## config.mk

```make
export PLATFORM = asap7
export DESIGN_NAME = collision_detector
export DESIGN_NICKNAME = d
export VERILOG_FILES = /design/src/rtl/game_pkg.sv /design/src/rtl/popcount_adder.sv /design/src/rtl/collision_detector.sv
export SDC_FILE = /design/constraint.sdc
export NUM_CORES = 1
export LEC_CHECK = 0
export BUFFER_PORTS_ARGS = -buffer_cell BUFx2_ASAP7_75t_R
export CORE_MARGIN = 1
export CORE_UTILIZATION = 50
export CORNER = TC
export DETAILED_ROUTE_END_ITERATION = 8
export PLACE_DENSITY_LB_ADDON = 0.15
export SLEW_MARGIN = 20
export SYNTH_ARGS = -nofsm -noshare
export SYNTH_HDL_FRONTEND = slang
export SYNTH_SLANG_ARGS = --single-unit
export TNS_END_PERCENT = 10
```

## constraint.sdc

```tcl
# times in ps, capacitances in fF
create_clock -name clk -period 705 [get_ports clk]
set_clock_uncertainty 10 [all_clocks]
set_input_delay 35.25 -clock clk [delete_from_list [all_inputs] [get_ports clk]]
set_output_delay 35.25 -clock clk [all_outputs]
set_load 2 [all_outputs]
```

## src/rtl/game_pkg.sv

```systemverilog
// Shared game definitions used by the collision detector and its helpers.
// Contents:
//   FRAME_HZ       - display frame rate, used to size time-based defaults
//   TORPEDOS_DEF   - default number of torpedo units
//   ASTEROIDS_DEF  - default number of asteroid units
//   coll_state_t   - collision detector state: GRACE (hits ignored) or ACTIVE
package game_pkg;

  localparam int FRAME_HZ      = 60;
  localparam int TORPEDOS_DEF  = 2;
  localparam int ASTEROIDS_DEF = 8;

  typedef enum logic {
    GRACE  = 1'b0,
    ACTIVE = 1'b1
  } coll_state_t;

endpackage

```

## src/rtl/popcount_adder.sv

```systemverilog
// Score update helper: counts the asteroids hit in this pulse, multiplies by
// the per-asteroid points and adds the result to the current score. The sum
// is formed four bits wider than the score so it cannot wrap, then clamped
// to SCORE_MAX.
// Ports:
//   hits       in  ASTEROIDS  asteroid hit pulse vector
//   score_in   in  SCORE_W    current score
//   score_out  out SCORE_W    saturated updated score
module popcount_adder #(
  parameter int ASTEROIDS = 8,
  parameter int POINTS    = 10,
  parameter int SCORE_MAX = 9990,
  parameter int SCORE_W   = 14
) (
  input  logic [ASTEROIDS-1:0] hits,
  input  logic [SCORE_W-1:0]   score_in,
  output logic [SCORE_W-1:0]   score_out
);

  localparam int                SUM_W    = SCORE_W + 4;
  localparam logic [SUM_W-1:0]  POINTS_W = SUM_W'(POINTS);
  localparam logic [SUM_W-1:0]  MAX_W    = SUM_W'(SCORE_MAX);

  logic [SUM_W-1:0] count;
  logic [SUM_W-1:0] sum;

  // NOTE: combinational blocks use blocking '=' so the running count is
  // updated in place on each loop iteration.
  always_comb begin
    count = '0;
    for (int j = 0; j < ASTEROIDS; j++) begin
      count = count + SUM_W'(hits[j]);
    end
    sum       = SUM_W'(score_in) + count * POINTS_W;
    score_out = (sum > MAX_W) ? MAX_W[SCORE_W-1:0] : sum[SCORE_W-1:0];
  end

endmodule

```

## src/rtl/collision_detector.sv

```systemverilog
// Pixel-level collision detector for the sprite chain. Draw strobes of the
// torpedo, asteroid and ship drawers are registered, combined into a hit
// matrix and OR-accumulated over a frame. At vsync the accumulated hits are
// emitted as one-cycle pulses (suppressed during the grace period), the
// score is advanced one cycle later, and the grace/active state is updated.
// Ports:
//   clk                in  pixel clock
//   resetN             in  asynchronous active-low reset
//   vsync              in  one-cycle frame pulse
//   new_game           in  one-cycle pulse: clear score, enter grace period
//   ship_shield        in  level, suppresses ship_hit
//   torpedo_draw       in  per-torpedo Draw strobe
//   asteroid_draw      in  per-asteroid Draw strobe
//   ship_draw          in  ship Draw strobe
//   torpedo_collision  out per-torpedo pulse: hit an asteroid last frame
//   asteroid_hit       out per-asteroid pulse: hit by a torpedo last frame
//   ship_hit           out pulse: ship overlapped an asteroid last frame
//   score              out binary score, saturating
//   active             out high while collisions are being reported
module collision_detector
  import game_pkg::*;
#(
  parameter int TORPEDOS     = TORPEDOS_DEF,
  parameter int ASTEROIDS    = ASTEROIDS_DEF,
  parameter int GRACE_FRAMES = 2 * FRAME_HZ,
  parameter int POINTS       = 10,
  parameter int SCORE_MAX    = 9990,
  parameter int SCORE_W      = 14
) (
  input  logic                 clk,
  input  logic                 resetN,
  input  logic                 vsync,
  input  logic                 new_game,
  input  logic                 ship_shield,
  input  logic [TORPEDOS-1:0]  torpedo_draw,
  input  logic [ASTEROIDS-1:0] asteroid_draw,
  input  logic                 ship_draw,
  output logic [TORPEDOS-1:0]  torpedo_collision,
  output logic [ASTEROIDS-1:0] asteroid_hit,
  output logic                 ship_hit,
  output logic [SCORE_W-1:0]   score,
  output logic                 active
);

  localparam int              GC_W       = $clog2(GRACE_FRAMES + 1);
  localparam logic [GC_W-1:0] GRACE_LOAD = GC_W'(GRACE_FRAMES);

  // Stage 1: registered draw strobes
  logic [TORPEDOS-1:0]  td_q;
  logic [ASTEROIDS-1:0] ad_q;
  logic                 sd_q;

  // NOTE: clocked state is assigned with non-blocking '<=' so every register
  // samples the pre-edge values of the others.
  always_ff @(posedge clk or negedge resetN) begin
    if (!resetN) begin
      td_q <= '0;
      ad_q <= '0;
      sd_q <= 1'b0;
    end else begin
      td_q <= torpedo_draw;
      ad_q <= asteroid_draw;
      sd_q <= ship_draw;
    end
  end

  // Stage 2: hit matrix reduced per row/column. A torpedo is hit when it
  // overlaps any asteroid; an asteroid is hit when any torpedo overlaps it.
  logic [TORPEDOS-1:0]  t_hit;
  logic [ASTEROIDS-1:0] a_hit;
  logic                 s_hit;

  assign t_hit = (|ad_q) ? td_q : '0;
  assign a_hit = (|td_q) ? ad_q : '0;
  assign s_hit = sd_q & (|ad_q);

  // Frame accumulators. At vsync they restart from the current matrix value
  // rather than zero so a hit in flight on the boundary lands in the new frame.
  logic [TORPEDOS-1:0]  t_acc;
  logic [ASTEROIDS-1:0] a_acc;
  logic                 s_acc;

  always_ff @(posedge clk or negedge resetN) begin
    if (!resetN) begin
      t_acc <= '0;
      a_acc <= '0;
      s_acc <= 1'b0;
    end else if (new_game) begin
      t_acc <= '0;
      a_acc <= '0;
      s_acc <= 1'b0;
    end else if (vsync) begin
      t_acc <= t_hit;
      a_acc <= a_hit;
      s_acc <= s_hit;
    end else begin
      t_acc <= t_acc | t_hit;
      a_acc <= a_acc | a_hit;
      s_acc <= s_acc | s_hit;
    end
  end

  // Grace / active state machine
  coll_state_t      state, state_d;
  logic [GC_W-1:0]  grace_cnt, grace_cnt_d;
  logic             pulse_en;
  logic             ship_pulse;

  always_ff @(posedge clk or negedge resetN) begin
    if (!resetN) begin
      state     <= GRACE;
      grace_cnt <= GRACE_LOAD;
    end else begin
      state     <= state_d;
      grace_cnt <= grace_cnt_d;
    end
  end

  // NOTE: every signal written here gets a default first so no path can
  // leave it unassigned and infer a latch.
  always_comb begin
    state_d     = state;
    grace_cnt_d = grace_cnt;
    pulse_en    = 1'b0;
    ship_pulse  = 1'b0;
    if (new_game) begin
      state_d     = GRACE;
      grace_cnt_d = GRACE_LOAD;
    end else if (vsync) begin
      unique case (state)
        GRACE: begin
          // The vsync that ends the grace period still reports nothing.
          if (grace_cnt == GC_W'(1)) begin
            state_d = ACTIVE;
          end else begin
            grace_cnt_d = grace_cnt - 1'b1;
          end
        end
        ACTIVE: begin
          pulse_en   = 1'b1;
          ship_pulse = s_acc & ~ship_shield;
          if (ship_pulse) begin
            state_d     = GRACE;
            grace_cnt_d = GRACE_LOAD;
          end
        end
      endcase
    end
  end

  // Score update from the previous cycle's asteroid pulses
  logic [SCORE_W-1:0] score_next;

  popcount_adder #(
    .ASTEROIDS (ASTEROIDS),
    .POINTS    (POINTS),
    .SCORE_MAX (SCORE_MAX),
    .SCORE_W   (SCORE_W)
  ) u_popcount_adder (
    .hits      (asteroid_hit),
    .score_in  (score),
    .score_out (score_next)
  );

  always_ff @(posedge clk or negedge resetN) begin
    if (!resetN) begin
      torpedo_collision <= '0;
      asteroid_hit      <= '0;
      ship_hit          <= 1'b0;
      score             <= '0;
    end else begin
      torpedo_collision <= pulse_en ? t_acc : '0;
      asteroid_hit      <= pulse_en ? a_acc : '0;
      ship_hit          <= ship_pulse;
      score             <= new_game ? '0 : score_next;
    end
  end

  assign active = (state == ACTIVE);

endmodule

```

## asap7_excerpts/config.mk

```make
# Excerpt of asap7/config.mk
# A value set with ?= is a default, which the design's own settings replace.
export DONT_USE_CELLS          = *x1p*_ASAP7* *xp*_ASAP7*
export DONT_USE_CELLS          += SDF* ICG*
export PLACE_DENSITY ?= 0.60
export MIN_ROUTING_LAYER       ?= M2
export MIN_CLK_ROUTING_LAYER   ?= M4
export MAX_ROUTING_LAYER       ?= M7
```

## asap7_excerpts/tech.lef

```lef
# Excerpt of asap7/lef/asap7_tech_1x_201209.lef
LAYER M2
  TYPE ROUTING ;
  DIRECTION HORIZONTAL ;
  WIDTH 0.018 ;
  PITCH 0.045 0.036 ;
END M2
LAYER M3
  TYPE ROUTING ;
  DIRECTION VERTICAL ;
  PITCH 0.036 ;
  WIDTH 0.018 ;
END M3
LAYER M4
  TYPE ROUTING ;
  DIRECTION HORIZONTAL ;
  PITCH 0.048 ;
  WIDTH 0.024 ;
END M4
LAYER M5
  TYPE ROUTING ;
  DIRECTION VERTICAL ;
  PITCH 0.048 ;
  WIDTH 0.024 ;
END M5
LAYER M6
  TYPE ROUTING ;
  DIRECTION HORIZONTAL ;
  PITCH 0.064 ;
  WIDTH 0.032 ;
END M6
LAYER M7
  TYPE ROUTING ;
  DIRECTION VERTICAL ;
  PITCH 0.064 ;
  WIDTH 0.032 ;
  TYPE ROUTING ;
  DIRECTION VERTICAL ;
END M7
# Excerpt of asap7/lef/asap7sc7p5t_28_R_1x_220121a.lef
SITE asap7sc7p5t
  CLASS CORE ;
  SIZE 0.054 BY 0.270 ;
END asap7sc7p5t
```

## asap7_excerpts/setRC.tcl

```tcl
# Excerpt of asap7/setRC.tcl
# kohm/um and fF/um, for estimates until the routed wires are extracted.
set_layer_rc -layer M2 -resistance 4.62311E-02 -capacitance 1.84542E-01
set_layer_rc -layer M3 -resistance 3.63251E-02 -capacitance 1.53955E-01
set_layer_rc -layer M4 -resistance 2.03083E-02 -capacitance 1.89434E-01
set_layer_rc -layer M5 -resistance 1.93005E-02 -capacitance 1.71593E-01
set_layer_rc -layer M6 -resistance 1.18619E-02 -capacitance 1.76146E-01
set_layer_rc -layer M7 -resistance 1.25311E-02 -capacitance 1.47030E-01
set_wire_rc -signal -resistance 3.23151E-02 -capacitance 1.73323E-01
set_wire_rc -clock -resistance 5.13971E-02 -capacitance 1.44549E-01
```

## asap7_excerpts/cells.lib

```liberty
/* An excerpt, not the whole library; the values are those that the flow read. It holds, for a
   selection of cell families, the type with the most total area after synthesis (run 1). Some cells
   of the worst setup path after layout (run 1) are included. Some of that path's arcs have their
   delay table, with only the index points near the path's slews and loads. Where several tables fit
   an arc's edges, the slowest sets its delay; tables that set no delay on this path are left out.
   The other tables are samples, cut to their first index points. All files have the units and
   conditions of the first. Other cells, attributes and tables are omitted. */
/* asap7/lib/NLDM/asap7sc7p5t_AO_RVT_TT_nldm_211120.lib.gz */
library (asap7sc7p5t_AO_RVT_TT_nldm_211120) {
  delay_model : table_lookup;
  capacitive_load_unit (1,ff);
  leakage_power_unit : "1pW";
  time_unit : "1ps";
  voltage_unit : "1V";
  nom_temperature : 25;
  nom_voltage : 0.7;
  operating_conditions (PVT_0P7V_25C) {
    process : 1;
    temperature : 25;
    voltage : 0.7;
  }
  lu_table_template (delay_template_7x7_x1) {
    variable_1 : input_net_transition;
    variable_2 : total_output_net_capacitance;
  }
  cell (AO211x2_ASAP7_75t_R) {
    area : 0.23328;
    pin (Y) {
      direction : output;
      function : "(A1 * A2) + (B) + (C)";
      max_capacitance : 92.16;
      timing () {
        related_pin : "A1";
        timing_sense : positive_unate;
        timing_type : combinational;
        cell_rise (delay_template_7x7_x1) {
          index_1 ("20, 40");
          index_2 ("1.44, 2.88, 5.76");
          values ( \
            "31.5624, 35.4667, 42.0946", \
            "38.0272, 41.8982, 48.5333" \
          );
        }
      }
    }
    pin (A1) {
      direction : input;
      capacitance : 0.904652;
    }
    pin (A2) {
      direction : input;
      capacitance : 0.85239;
    }
    pin (B) {
      direction : input;
      capacitance : 0.820134;
    }
    pin (C) {
      direction : input;
      capacitance : 0.859869;
    }
  }
}
/* asap7/lib/NLDM/asap7sc7p5t_INVBUF_RVT_TT_nldm_220122.lib.gz */
library (asap7sc7p5t_INVBUF_RVT_TT_nldm_211120) {
  lu_table_template (delay_template_7x7_x1) {
    variable_1 : input_net_transition;
    variable_2 : total_output_net_capacitance;
  }
  cell (INVx1_ASAP7_75t_R) {
    area : 0.04374;
    leakage_power () {
      value : 51.1588;
    }
    pin (Y) {
      direction : output;
      function : "!A";
      max_capacitance : 46.08;
      timing () {
        related_pin : "A";
        timing_sense : negative_unate;
        timing_type : combinational;
        cell_fall (delay_template_7x7_x1) {
          index_1 ("10, 20, 40, 80");
          index_2 ("0.72, 1.44, 2.88, 5.76");
          values ( \
            "7.71302, 10.1596, 14.8368, 24.1492", \
            "10.1061, 13.3743, 18.4017, 27.697", \
            "13.269, 17.8226, 24.5832, 35.049", \
            "17.3575, 23.7179, 33.1966, 47.1425" \
          );
        }
      }
    }
    pin (A) {
      direction : input;
      capacitance : 0.619928;
    }
  }
}
/* asap7/lib/NLDM/asap7sc7p5t_OA_RVT_TT_nldm_211120.lib.gz */
library (asap7sc7p5t_OA_RVT_TT_nldm_211120) {
  cell (OAI22x1_ASAP7_75t_R) {
    area : 0.1458;
    leakage_power () {
      value : 175.944;
    }
    pin (Y) {
      direction : output;
      function : "(!A1 * !A2) + (!B1 * !B2)";
      max_capacitance : 46.08;
    }
    pin (A1) {
      direction : input;
      capacitance : 1.07027;
    }
    pin (A2) {
      direction : input;
      capacitance : 1.2082;
    }
    pin (B1) {
      direction : input;
      capacitance : 0.978748;
    }
    pin (B2) {
      direction : input;
      capacitance : 1.12179;
    }
  }
}
/* asap7/lib/NLDM/asap7sc7p5t_SEQ_RVT_TT_nldm_220123.lib */
library (asap7sc7p5t_SEQ_RVT_TT_nldm_220123) {
  power_lut_template (passive_power_template_7x1) {
    variable_1 : input_transition_time;
  }
  cell (DFFASRHQNx1_ASAP7_75t_R) {
    area : 0.37908;
    leakage_power () {
      value : 288.555;
    }
    pin (QN) {
      direction : output;
      function : "IQN";
      max_capacitance : 46.08;
    }
    pin (CLK) {
      direction : input;
      capacitance : 0.462899;
      internal_power () {
        when : "(!D * !RESETN * !SETN * !QN)";
        rise_power (passive_power_template_7x1) {
          index_1 ("5, 10");
          values ( \
            "0.267014, 0.264108" \
          );
        }
      }
    }
    pin (D) {
      direction : input;
      capacitance : 0.561679;
    }
    pin (RESETN) {
      direction : input;
      capacitance : 0.73979;
    }
    pin (SETN) {
      direction : input;
      capacitance : 1.07945;
    }
    ff (IQN,IQNN) {
      clear : "!SETN";
      clocked_on : "CLK";
      next_state : "!D";
      preset : "!RESETN";
    }
  }
}
/* asap7/lib/NLDM/asap7sc7p5t_SIMPLE_RVT_TT_nldm_211120.lib.gz */
library (asap7sc7p5t_SIMPLE_RVT_TT_nldm_211120) {
  lu_table_template (delay_template_7x7_x1) {
    variable_1 : input_net_transition;
    variable_2 : total_output_net_capacitance;
  }
  cell (AND2x4_ASAP7_75t_R) {
    area : 0.1458;
    pin (Y) {
      direction : output;
      function : "(A * B)";
      max_capacitance : 184.32;
      timing () {
        related_pin : "B";
        timing_sense : positive_unate;
        timing_type : combinational;
        cell_fall (delay_template_7x7_x1) {
          index_1 ("10, 20, 40");
          index_2 ("2.88, 5.76");
          values ( \
            "19.9531, 23.0185", \
            "23.5853, 26.6441", \
            "29.9107, 33.0329" \
          );
        }
      }
    }
    pin (A) {
      direction : input;
      capacitance : 1.02282;
    }
    pin (B) {
      direction : input;
      capacitance : 0.986417;
    }
  }
  cell (FAx1_ASAP7_75t_R) {
    area : 0.20412;
    pin (CON) {
      direction : output;
      function : "(!A * !B) + (!A * !CI) + (!B * !CI)";
      max_capacitance : 46.08;
      timing () {
        related_pin : "A";
        timing_sense : negative_unate;
        timing_type : combinational;
        when : "(B * !CI)";
        cell_rise (delay_template_7x7_x1) {
          index_1 ("10, 20, 40, 80");
          index_2 ("0.72, 1.44, 2.88");
          values ( \
            "21.0477, 26.8016, 38.1244", \
            "23.9436, 29.6903, 41.0582", \
            "29.1153, 35.0914, 46.5197", \
            "36.5732, 43.8283, 56.6794" \
          );
        }
      }
    }
    pin (SN) {
      direction : output;
      function : "(A * B * !CI) + (A * !B * CI) + (!A * B * CI) + (!A * !B * !CI)";
      max_capacitance : 46.08;
    }
    pin (A) {
      direction : input;
      capacitance : 1.82696;
    }
    pin (B) {
      direction : input;
      capacitance : 1.99671;
    }
    pin (CI) {
      direction : input;
      capacitance : 1.49446;
    }
  }
  cell (NOR2x1_ASAP7_75t_R) {
    area : 0.08748;
    leakage_power () {
      value : 82.0628;
    }
    pin (Y) {
      direction : output;
      function : "(!A * !B)";
      max_capacitance : 46.08;
    }
    pin (A) {
      direction : input;
      capacitance : 1.00136;
    }
    pin (B) {
      direction : input;
      capacitance : 1.01718;
    }
  }
  cell (XNOR2x2_ASAP7_75t_R) {
    area : 0.16038;
    leakage_power () {
      value : 236.537;
    }
    pin (Y) {
      direction : output;
      function : "(A * B) + (!A * !B)";
      max_capacitance : 92.16;
    }
    pin (A) {
      direction : input;
      capacitance : 0.972655;
    }
    pin (B) {
      direction : input;
      capacitance : 0.940348;
    }
  }
  cell (XOR2x2_ASAP7_75t_R) {
    area : 0.16038;
    pin (Y) {
      direction : output;
      function : "(A * !B) + (!A * B)";
      max_capacitance : 92.16;
      timing () {
        related_pin : "B";
        timing_sense : negative_unate;
        timing_type : combinational;
        when : "A";
        cell_rise (delay_template_7x7_x1) {
          index_1 ("20, 40");
          index_2 ("1.44, 2.88, 5.76");
          values ( \
            "37.7394, 41.5295, 48.0387", \
            "43.6157, 47.4716, 53.9766" \
          );
        }
      }
    }
    pin (A) {
      direction : input;
      capacitance : 0.920837;
    }
    pin (B) {
      direction : input;
      capacitance : 0.972031;
    }
  }
}
```

; ---- The excerpt's cells in the synthesized netlist (run 1)
[synth_cells_by_type]
columns = cell_type, n, area_um2
row1 = DFFASRHQNx1, 54, 20.470
row2 = XNOR2x2, 19, 3.047
row3 = OAI22x1, 11, 1.604
row4 = NOR2x1, 17, 1.487
row5 = INVx1, 32, 1.400
row6 = AO211x2, 4, 0.933
row7 = FAx1, 4, 0.816
row8 = XOR2x2, 3, 0.481
row9 = types not in the excerpt (37), 163, 17.583
row10 = total, 307, 47.822

; ---- Slew, load and delay along the final worst setup path (run 1)
; Loads are pin plus wire capacitance. Wire resistance can move a delay away from a plain table lookup.
[layout_path_start]
path_type = flip-flop to flip-flop
launch_clk_at_ps = 59.5
[layout_arcs]
columns = cell_type, arc, edge_in_out, wire_delay_in_ps, in_slew_ps, output_load_fF, cell_delay_ps, out_arrival_ps
row1 = DFFASRHQNx1, CLK to QN, rise to fall, 0.0, 50.5, 1.72, 72.8, 132.2
row2 = XOR2x2, B to Y, fall to rise, 0.1, 30.1, 1.95, 42.0, 174.4
row3 = FAx1, A to CON, rise to fall, 0.1, 15.1, 4.75, 40.7, 215.2
row4 = FAx1, CON to SN, fall to rise, 0.0, 72.9, 0.76, 27.8, 243.0
row5 = INVx1, A to Y, rise to fall, 0.1, 36.3, 1.88, 18.9, 262.0
row6 = FAx1, A to CON, fall to rise, 0.1, 21.7, 2.72, 40.2, 302.3
row7 = FAx1, CON to SN, rise to fall, 0.0, 65.9, 0.70, 21.7, 324.0
row8 = INVx1, A to Y, fall to rise, 0.0, 26.5, 1.89, 19.0, 343.0
row9 = FAx1, A to CON, rise to fall, 0.1, 23.3, 2.62, 30.5, 373.7
row10 = XOR2x2, A to Y, fall to rise, 0.2, 46.4, 1.85, 44.5, 418.4
row11 = AND3x4, C to Y, rise to rise, 0.1, 15.3, 1.32, 28.0, 446.4
row12 = OR2x2, B to Y, rise to rise, 0.1, 11.1, 1.59, 20.3, 466.8
row13 = FAx1, CI to CON, rise to fall, 0.1, 11.7, 3.42, 32.0, 498.9
row14 = BUFx3, A to Y, fall to fall, 0.2, 59.8, 3.15, 35.1, 534.3
row15 = AND2x4, B to Y, fall to fall, 0.5, 13.9, 1.49, 19.9, 554.7
row16 = AO32x1, A2 to Y, fall to fall, 0.2, 8.2, 0.64, 28.4, 583.2
row17 = OR4x1, B to Y, fall to fall, 0.0, 12.0, 1.23, 38.6, 621.8
row18 = MAJx2, C to Y, fall to fall, 0.2, 17.8, 1.05, 30.0, 652.0
row19 = AO211x2, A1 to Y, fall to fall, 0.1, 11.1, 1.68, 25.7, 677.7
row20 = AOI211x1, A1 to Y, fall to rise, 0.3, 11.8, 1.31, 18.4, 696.4
row21 = AO211x2, A1 to Y, rise to rise, 0.2, 27.4, 5.67, 44.0, 740.6
row22 = OA211x2, A1 to Y, rise to rise, 0.4, 31.8, 0.82, 32.1, 773.1
[layout_path_end]
arrival_ps = 773.2
t_required_ps = 740.1
slack_ps = -33.1

==> results of run 1 <==
==> through the flow <==
stage	util [%]	instances	TNS (ps)	total power, W	area, sq um
floorplan	-	360	-276	0.0000979	50.3
global placement	60.8	478	-239	0.000103	55.9
detailed placement	60.8	478	-398	0.000104	55.9
CTS	65.3	529	-308	0.000146	60.0
global route	66.4	536	-612	0.000152	61.0
finish	66.4	536	-323	0.000147	61.0
==> per-layer routing <==
metal,track usage [%],part of all wire [%]
M6,0,0
M5,1.66,2.6
M2,16.8,36
M3,17.4,54
M4,1.90,7.6
M7,0,0
==> synth_stat cells, types with 2 or more instances <==
cell type    instances  area, sq um
AND2x2              15         1.31
AND3x1               9        0.787
AND4x1              10         1.02
AND5x1               3        0.350
AO211x2              4        0.933
AO21x1              11        0.962
AO32x1               2        0.233
AOI211x1             4        0.700
AOI21x1              8        0.933
AOI221x1             3        0.612
AOI22x1              2        0.292
BUFx2                8        0.583
BUFx3                2        0.175
BUFx6f               3        0.437
DFFASRHQNx1         54         20.5
FAx1                 4        0.816
INVx1               32         1.40
INVx2                2        0.117
MAJx2                2        0.262
NAND2x1             10        0.875
NOR2x1              17         1.49
NOR3x1               5        0.802
OA211x2              8        0.933
OA21x2               9        0.919
OA31x2               2        0.437
OAI21x1              4        0.467
OAI22x1             11         1.60
OR2x2               12         1.05
OR3x1                9        0.787
OR3x2                2        0.204
OR4x1                6        0.612
XNOR2x2             19         3.05
XOR2x2               3        0.481
==> where the power goes <==
| group | switching, W | leakage, nW | internal (W) |
|---|---|---|---|
| Sequential | 0.00000543 | 8.61 | 0.0000672 |
| Clock | 0.0000308 | 0.688 | 0.0000101 |
| Combinational | 0.0000163 | 41.2 | 0.0000175 |
| Total | 0.0000525 | 50.5 | 0.0000947 |
==> how the worst min path moves through the flow <==
stage	startpoint	to	slack [ps]	depth (start not counted)
2_1_floorplan	resetN	grace_cnt[3]	-1	0
3_3_place_gp	asteroid_draw[5]	ad_q[5]	31	1
3_5_place_dp	asteroid_draw[3]	ad_q[3]	31	1
4_1_cts	asteroid_draw[7]	ad_q[7]	5	4
5_1_grt	resetN	ad_q[4]	1	4
6_report	resetN	ad_q[4]	2	4
==> logic make-up (layout without fill, tap and decap cells) <==
| kind of cell | count (synthesis) | in the layout | share of synthesized area [%] |
|---|---|---|---|
| flip-flops | 54 | 54 | 42.8 |
| adder cells (fa/ha/maj) | 6 | 6 | 2.26 |
| AO/OA/AOI/OAI | 72 | 72 | 20.3 |
| other | 2 | 55 | 0.183 |
| XOR/XNOR | 22 | 22 | 7.38 |
| buffers and inverters | 47 | 153 | 5.67 |
| AND/OR/NAND/NOR | 104 | 104 | 21.4 |
==> worst max-delay path, cell delays in order, from the launching register on <==
cell	delay, ps
DFFASRHQNx1	73
XOR2x2	42
FAx1	69
INVx1	19
FAx1	62
INVx1	19
FAx1	31
XOR2x2	44
AND3x4	28
OR2x2	20
FAx1	32
BUFx3	35
AND2x4	20
AO32x1	28
OR4x1	39
MAJx2	30
AO211x2	26
AOI211x1	18
AO211x2	44
OA211x2	32
==> area by class of cell <==
type	count	area, sq um	area share, %
clock buffers	5	0.365	0.598
clock inverters	3	0.496	0.813
inverters	34	1.52	2.49
multi-input cells	204	24.7	40.6
flip-flops and latches	54	20.5	33.6
well taps	70	2.04	3.35
tie cells	55	2.41	3.95
repair buffers	111	8.95	14.7
==> registers in the layout, indices dropped and copies added (netlist names) <==
register           cells
active                 1
grace_cnt              7
a_acc                  8
td_q                   2
t_acc                  2
s_acc                  1
sd_q                   1
torpedo_collision      2
ship_hit               1
ad_q                   8
asteroid_hit           8
score                 13
==> what timing repair did <==
item	in CTS	in global routing
setup buffers	6	2
endpoints found under the setup margin	13	13
endpoints found under the hold margin	20	34
hold buffers	37	3
pin swaps	19	18
resized for setup	1	0
==> metrics, run 1 <==
unrepaired setup endpoints after global routing yes; maximum VDD drop 0.000895 V; DR DRC count 0; H-tree levels 2; Antenna Cells 0; Worst Hold Class in -> async; Num CTS Buffers 5; die area 139 sq um; M3 wire length 459 um; dpl ws -43.5 ps; register bit total from synthesis 54; Starting Density 52.1%; syn_area_per_cell 0.156 sq um; Rel. slew slack 64.7%; CTS tree built; clock latency at the later pin of the worst-skew pair 61 ps; hold slack 1.54 ps; largest net degree at the start of global routing 55; GRT Total Usage 7.79%; CP Max Fanout 8; vias in the first global route 3219; M2 Wirelength 307 um; status complete, but fails checks; R2R Path End score[7]; CP Capture Type register; leakage power 50.5 nW; worst setup margin -33.1 ps; leading cell type in the layout, fill and taps excluded BUFx2; Arr. time, crit path 773 ps; global-route wire length before repair 1440 um; maximum clock rate 1.35 GHz; area growth from synthesis to layout 27.5%; crit path kind reg -> reg; final WL 855 um; depth of the most critical reg-to-reg path 19; number of buffers added on ports 40; Setup crit end score[7]; antenna-violating nets left 0; DR vias/cell 6.33; Clock Path Buffers 2; drt first pass iters 2; Final Max Tran Viols 0; critical path launch point asteroid_hit[1]; fill cell count 485; kind of start point of the critical path register; crit share post-route 105%; via count 3393; M4 WL 65 um; grt total ovfl 0; Synth Flop Type DFFASRHQNx1; max_cap viols 0; most frequent cells in the layout 85 x BUFx2, 54 x DFFASRHQNx1, 54 x TIEHIx1; root buf cell BUFx2; Die X-Extent 11.8 um; register area share after synthesis 42.8%; Hold Vio Cnt, Final 0; launch point of the worst reg-to-reg path asteroid_hit[1]; yosys warns 1; DR iter-0 viols 70; setup violators final 12; Tmin final 738 ps; IO Pins 42; Synth cell types 45; wire per inst 1.60 um; Required @ worst endpoint 740 ps; Async SR Flop Fraction 100%; Reg2Reg Setup Slack -33 ps; hpwl dp 619 um; synthesized cell area 47.8 sq um; gpl congestion 0.550; clk slew on worst S/H paths 53 ps; worst-margin pin slew 113 ps; Std-Cell Core Area 91.9 sq um; die height 11.8 um; layout cell share with drive strength beyond 1 44.2%; failing checks negative setup slack; placement row count 35; Mapped Cells 307; nets 485; clock sinks 54; pwr dens 2410 nW/um^2
Note: power is estimated with default switching activity, not from simulation.
==> run 2: changes to the inputs <==
--- a/config.mk
+++ b/config.mk
@@ -5,6 +5,7 @@
 export SDC_FILE = /design/constraint.sdc
 export NUM_CORES = 1
 export LEC_CHECK = 0
+export ABC_AREA = 1
 export BUFFER_PORTS_ARGS = -buffer_cell BUFx2_ASAP7_75t_R
 export CORE_MARGIN = 1
 export CORE_UTILIZATION = 50
==> metrics, run 2 <==
status finished, final reports clean; die area 139 sq um (+0.34%); Required @ worst endpoint 736 ps (-4 ps); Hold Vio Cnt, Final 0 (unchanged); Clk pwr share 28.3% (+0.6 points); clock sinks 54 (unchanged); wire per inst 1.39 um (-13%); DR iter-0 viols 61 (-13%); gpl congestion 0.537 (-2.5%); post-synthesis xor/xnor area fraction 3.34% (-4.0 points); Die X-Extent 11.8 um (+0.17%); synthesized cell area 48.0 sq um (+0.40%); Compound-Gate Fraction of Synth Area 19.9% (-0.35 points); M2 Track Usage GR 14.7% (-2.1 points); CP peak stage delay 73 ps (about the same); M3 Use GR 16.6% (-0.74 points); GRT Total Usage 7.21% (-0.58 points); Tmin final 666 ps (-71.8 ps); max_cap viols 0 (unchanged); fill cell count 522 (+7.6%); kind of start point of the critical path register; global-route wire length before repair 1340 um (-7.0%); Final Max Tran Viols 0 (unchanged); Starting Density 52.3% (+0.21 points); max FFs per register 13 (unchanged); clk slew on worst S/H paths 53 ps (about the same); drt first pass iters 4 (+2); Synth cell types 32 (-29%); number of buffers added on ports 40 (unchanged); Antenna Cells 0 (unchanged); final WL 795 um (-7.0%); setup violators final 0 (-12); root buf cell BUFx2; clock latency at the later pin of the worst-skew pair 61 ps (about the same); M4 WL 49 um (-25%); nets 522 (+7.6%); CP Max Fanout 6 (-2); most frequent cell after synthesis INVx1; DR DRC count 0 (unchanged); adder-cell share of the synthesized area 2.25% (-0.0089 points); largest net degree at the start of global routing 55 (unchanged); register bit total from synthesis 54 (unchanged); IO Pins 42 (unchanged); register area share after synthesis 42.6% (-0.17 points); die height 11.8 um (+0.17%); Async SR Flop Fraction 100% (unchanged); most frequent cells after synthesis 74 x INVx1, 54 x DFFASRHQNx1, 40 x NOR2x1, 33 x AOI21x1; leading cell type in the layout, fill and taps excluded BUFx2; DR vias/cell 5.61 (-11%); placement row count 35 (unchanged); worst-margin pin slew 97.8 ps (-15.2 ps); H-tree levels 2 (unchanged); Clock Path Buffers 2 (unchanged); maximum VDD drop 0.00103 V (+16%); M4 GRT Util 1.69% (-0.21 points); vias in the first global route 3089 (-4.0%); cell breakdown of the critical path XOR2x2, FAx1, INVx1, FAx1, INVx1, FAx1, INVx1, OAI21x1, NOR2x2, OAI21x1, BUFx6f, NAND2x1, AOI21x1, NOR2x1, NAND3x1, AOI21x1, NOR2x1, NAND2x1, NOR2x1, OAI21x1, NAND2x1, AOI21x1; unrepaired setup endpoints after global routing no; Synth Flop Type DFFASRHQNx1; pwr dens 2510 nW/um^2 (+3.9%); Switch Pwr 0.0000572 W (+9.0%); area growth from synthesis to layout 25.5%; Num CTS Buffers 5 (unchanged); dpl ws -3.97 ps (+39.5 ps); main combinational cell family by area after synthesis simple AND/OR/NAND/NOR gates; crit share post-route 94.5% (-10 points); combinational share of power 24.3% (+1.4 points); Mapped Cells 356 (+16%); layout cell share with drive strength beyond 1 29.2% (-15 points); Top Usage Layer GRT M3; leakage power 46.1 nW (-8.7%); syn_area_per_cell 0.135 sq um (-13%); M2 Wirelength 279 um (-9.1%); Fin Setup TNS 0 ps (+323 ps); via count 3214 (-5.3%); Arr. time, crit path 697 ps (-76 ps); Switching Share 37.8% (+2.2 points); grt total ovfl 0 (unchanged); total power draw 0.000151 W (+2.7%); Std-Cell Core Area 91.9 sq um (unchanged); antenna-violating nets left 0 (unchanged); largest reg by FF count score; Seq pwr share 47.4% (-1.9 points); fraction of the mapped netlist area in simple logic gates 22.7% (+1.3 points); M3 wire length 441 um (-3.9%); crit path max-delay cell type DFFASRHQNx1; CTS tree built; Rel. slew slack 69.4% (+4.7 points); maximum clock rate 1.50 GHz (+11%); Power Internal 0.0000940 W (-0.78%); yosys warns 1 (unchanged); Yosys top cell by area DFFASRHQNx1; Worst Hold Class in -> reg; crit path kind reg -> reg; top cell type's share of synthesized area 42.6% (-0.17 points); most frequent cells in the layout 85 x BUFx2, 74 x INVx1, 54 x DFFASRHQNx1, 54 x TIEHIx1, 39 x NOR2x1; hpwl dp 607 um (-2.0%); largest cells by area after synthesis DFFASRHQNx1 43%, AOI21x1 8.0%, NOR2x1 7.3%; CP Capture Type register; worst setup margin 38.7 ps (+71.8 ps)
## run 2: changes by cell type after synthesis, sizes merged, moves of 7 or more
cell,change
OA211,-8
AO32,+9
OR2,-12
OAI21,+26
NAND2,+20
OR3,-7
XNOR2,-18
INV,+42
AND4,-9
OAI22,-10
AO21,-8
AOI21,+25
NOR2,+25
## run 2: critical path: cells and delay by family (launching register included)
kind / cells / cell delay, ps
AO/OA/AOI/OAI: 6 / 138
XOR/XNOR: 1 / 41
adder cells (fa/ha/maj): 3 / 127
buffers and inverters: 4 / 91
flip-flops: 1 / 73
AND/OR/NAND/NOR: 8 / 163
## run 2: final timing paths
path,from,endpoint,slack (ps),cells after the start
min in group asynchronous,resetN,grace_cnt[2],15,5
worst min register to register,t_acc[1],torpedo_collision[1],49,2
worst max-delay path,asteroid_hit[0],score[10],39,22
worst min-delay path,ship_shield,ship_hit,3,4
worst max register to register,asteroid_hit[0],score[10],39,22
max in group asynchronous,resetN,grace_cnt[4],606,5
## run 2: cell type report
cell class	instances	area, sq um	area share, %
Multi-Input combinational cell	213	23.3	38.6
Sequential cell	54	20.5	34.0
Timing Repair Buffer	97	7.79	12.9
Inverter	76	3.35	5.57
Tie cell	55	2.41	3.99
Tap cell	70	2.04	3.39
Clock inverter	3	0.569	0.944
Clock buffer	5	0.365	0.605
## run 2: logic make-up (layout without fill, tap and decap cells)
| logic type | count (synthesis) | count (layout) |
|---|---|---|
| other | 2 | 55 |
| AOI/OAI and AO/OA | 83 | 83 |
| adders and majority gates | 6 | 6 |
| and+or+nand+nor | 114 | 114 |
| xor gates and xnor gates | 10 | 10 |
| DFF | 54 | 54 |
| buffers and inverters | 87 | 181 |
## run 2: what timing repair did
| action | CTS | global route |
|---|---|---|
| hold buffers | 36 | 4 |
| setup endpoints to repair | 8 | 12 |
| endpoints found under the hold margin | 17 | 29 |
| setup buffers | 2 | 8 |
| gates resized for setup | 0 | 2 |
| pin swaps | 1 | 5 |
## run 2: stage by stage
| step | utilization (%) | cell area [sq um] | cells | hold WS [ps] |
|---|---|---|---|---|
| after floorplan | - | 50.3 | 409 | -1.42 |
| after global placement | 59.6 | 54.8 | 513 | 30.6 |
| after detailed placement | 59.6 | 54.8 | 513 | 30.7 |
| after CTS | 63.7 | 58.5 | 559 | 1.23 |
| after global routing | 65.6 | 60.2 | 573 | 0.721 |
| final | 65.6 | 60.2 | 573 | 2.73 |
## run 2: layer usage
layer	part of all wire, %	vias up
M5	3.0	0
M3	55	115
M6	0	0
M2	35	1724
M1	-	1345
M7	0	-
M4	6.2	30
## run 2: power groups by stage
stage | registers [W] | clock network (W) | logic (W)
2_1_floorplan | 0.0000735 | 0 | 0.0000255
3_3_place_gp | 0.0000739 | 0 | 0.0000313
3_5_place_dp | 0.0000740 | 0 | 0.0000316
4_1_cts | 0.0000716 | 0.0000437 | 0.0000350
5_1_grt | 0.0000720 | 0.0000459 | 0.0000390
6_report | 0.0000716 | 0.0000428 | 0.0000368
==> run 3: changes to the inputs <==
--- a/config.mk
+++ b/config.mk
@@ -5,14 +5,13 @@
 export SDC_FILE = /design/constraint.sdc
 export NUM_CORES = 1
 export LEC_CHECK = 0
-export ABC_AREA = 1
+export ABC_AREA = 0
 export BUFFER_PORTS_ARGS = -buffer_cell BUFx2_ASAP7_75t_R
 export CORE_MARGIN = 1
 export CORE_UTILIZATION = 50
 export CORNER = TC
 export DETAILED_ROUTE_END_ITERATION = 8
 export PLACE_DENSITY_LB_ADDON = 0.15
-export SLEW_MARGIN = 20
 export SYNTH_ARGS = -nofsm -noshare
 export SYNTH_HDL_FRONTEND = slang
 export SYNTH_SLANG_ARGS = --single-unit
==> metrics, run 3 (synthesis results as in run 1) <==
Worst Hold Class in -> async; Num CTS Buffers 5 (unchanged); post-layout util 65.5% (-0.079 points); status complete, but fails checks; Starting Density 52.1% (-0.21 points); IO Pins 42 (unchanged); leading cell type in the layout, fill and taps excluded BUFx2; Top Usage Layer GRT M3; Power Internal 0.0000937 W (-0.34%); CTS tree built; Switch Pwr 0.0000522 W (-8.7%); max FFs per register 13 (unchanged); launch point of the worst reg-to-reg path asteroid_hit[1]; gpl congestion 0.550 (+2.5%); crit path max-delay cell type DFFASRHQNx1; global-route wire length before repair 1440 um (+7.5%); largest reg by FF count score; combinational share of power 22.2% (-2.1 points); Switching Share 35.8% (-2.0 points); Arr. time, crit path 773 ps (+76 ps); CP Capture Type register; DR DRC count 0 (unchanged); area growth from synthesis to layout 25.8%; clk slew on worst S/H paths 50 ps (-3 ps); GRT Total Usage 7.79% (+0.58 points); worst setup margin -33.4 ps (-72.2 ps); unrepaired setup endpoints after global routing yes; depth of the most critical reg-to-reg path 19 (-14%); die area 139 sq um (-0.34%); DR iter-0 viols 90 (+48%); failing checks negative setup slack; worst-margin pin slew 243 ps (+145 ps); grt total ovfl 0 (unchanged); antenna-violating nets left 0 (unchanged); Fin Setup TNS -328 ps (-328 ps); crit share post-route 105% (+10 points); via count 3337 (+3.8%); Std-Cell Core Area 91.9 sq um (unchanged); number of buffers added on ports 40 (unchanged); clock sinks 54 (unchanged); vias in the first global route 3219 (+4.2%); layout cell share with drive strength beyond 1 43.6% (+14 points); Tmin final 738 ps (+72.2 ps); Setup crit end score[4]; critical path launch point asteroid_hit[1]; CP Max Fanout 8 (+2); Rel. slew slack 24.1% (-45 points); kind of start point of the critical path register; CP most frequent cell FAx1; max_cap viols 0 (unchanged); clock latency at the later pin of the worst-skew pair 61 ps (about the same); drt first pass iters 4 (unchanged); Clock Path Buffers 2 (unchanged); fill cell count 494 (-5.4%); pwr dens 2430 nW/um^2 (-3.4%); DR vias/cell 6.28 (+12%); maximum clock rate 1.35 GHz (-9.8%); nets 480 (-8.0%); leakage power 49.3 nW (+7.1%); setup violators final 12 (+12); final WL 842 um (+5.9%); wire per inst 1.59 um (+14%); die height 11.8 um (-0.17%); Reg2Reg Setup Slack -33 ps (-72 ps); CP peak stage delay 73 ps (about the same); R2R Path End score[4]; crit path kind reg -> reg; Clk pwr share 28.0% (-0.3 points); total power draw 0.000146 W (-3.5%); Seq pwr share 49.8% (+2.4 points); M2 Wirelength 306 um (+9.7%); M4 GRT Util 1.90% (+0.21 points); H-tree levels 2 (unchanged); Hold Vio Cnt, Final 0 (unchanged); M3 Use GR 17.4% (+0.74 points); M3 wire length 450 um (+2.0%); root buf cell BUFx2; Required @ worst endpoint 740 ps (+4 ps); placement row count 35 (unchanged); maximum VDD drop 0.000893 V (-14%); Final Max Tran Viols 0 (unchanged); Antenna Cells 0 (unchanged); M4 WL 63 um (+29%); hpwl dp 619 um (+2.0%); cell breakdown of the critical path XOR2x2, FAx1, INVx1, FAx1, INVx1, FAx1, XOR2x2, AND3x4, OR2x2, FAx1, BUFx3, AND2x4, AO32x1, OR4x1, MAJx2, AO211x2, AOI211x1, AO211x2, OA211x2; M2 Track Usage GR 16.8% (+2.1 points); most frequent cells in the layout 82 x BUFx2, 54 x DFFASRHQNx1, 54 x TIEHIx1; largest net degree at the start of global routing 55 (unchanged); Die X-Extent 11.8 um (-0.17%)
-- run 3: worst max-delay path: cells and delay by family (launching register included) --
kind | cells | cell delay, ps
adder cells (fa/ha/maj) | 5 | 223
AO/OA/AOI/OAI | 5 | 149
AND/OR/NAND/NOR | 4 | 107
XOR/XNOR | 2 | 86
buffers and inverters | 3 | 73
flip-flops | 1 | 73
-- run 3: layout make-up --
class | count | area (sq um) | share of cell area [%]
inverter | 34 | 1.52 | 2.52
timing repair buffer | 106 | 8.15 | 13.5
clock buffer | 5 | 0.365 | 0.606
sequential | 54 | 20.5 | 34.0
clock inverter | 3 | 0.496 | 0.824
tap | 70 | 2.04 | 3.39
multi-input combinational | 204 | 24.7 | 41.1
tie | 55 | 2.41 | 4.00
-- run 3: how the worst min path moves through the flow --
stage	end	slack, ps	depth (start not counted)
2_1_floorplan	grace_cnt[3]	-1	0
3_3_place_gp	ad_q[5]	31	1
3_5_place_dp	ad_q[3]	31	1
4_1_cts	ad_q[7]	5	4
5_1_grt	sd_q	3	4
6_report	grace_cnt[2]	1	1
-- run 3: stage by stage --
stage                     instances  area (sq um)  setup slack [ps]  hold WS (ps)
after global placement          478          55.9             -28.8          30.6
after detailed placement        478          55.9             -43.5          30.7
after global routing            531          60.2             -55.8          2.86
final                           531          60.2             -33.4          1.35
after CTS                       529          60.0             -35.0          4.60
after floorplan                 360          50.3             -29.7         -1.42
-- run 3: power groups by stage --
stage / Clock [W] / Sequential [W] / Combinational, W
2_1_floorplan: 0 / 0.0000743 / 0.0000236
3_3_place_gp: 0 / 0.0000749 / 0.0000285
3_5_place_dp: 0 / 0.0000750 / 0.0000287
4_1_cts: 0.0000417 / 0.0000726 / 0.0000322
5_1_grt: 0.0000437 / 0.0000732 / 0.0000342
6_report: 0.0000409 / 0.0000726 / 0.0000324
-- run 3: timing repair --
action | 4_1_cts | 5_1_grt
setup buffers | 6 | 2
hold endpoints to repair | 20 | 0
pin swaps | 19 | 18
gates resized for setup | 1 | 0
endpoints found under the setup margin | 13 | 13
hold buffers | 37 | 0
-- run 3: layer usage --
metal	part of all wire (%)	vias up
M6	0	0
M2	36	1847
M1	-	1311
M4	7.5	26
M5	2.6	0
M3	53	153
M7	0	-
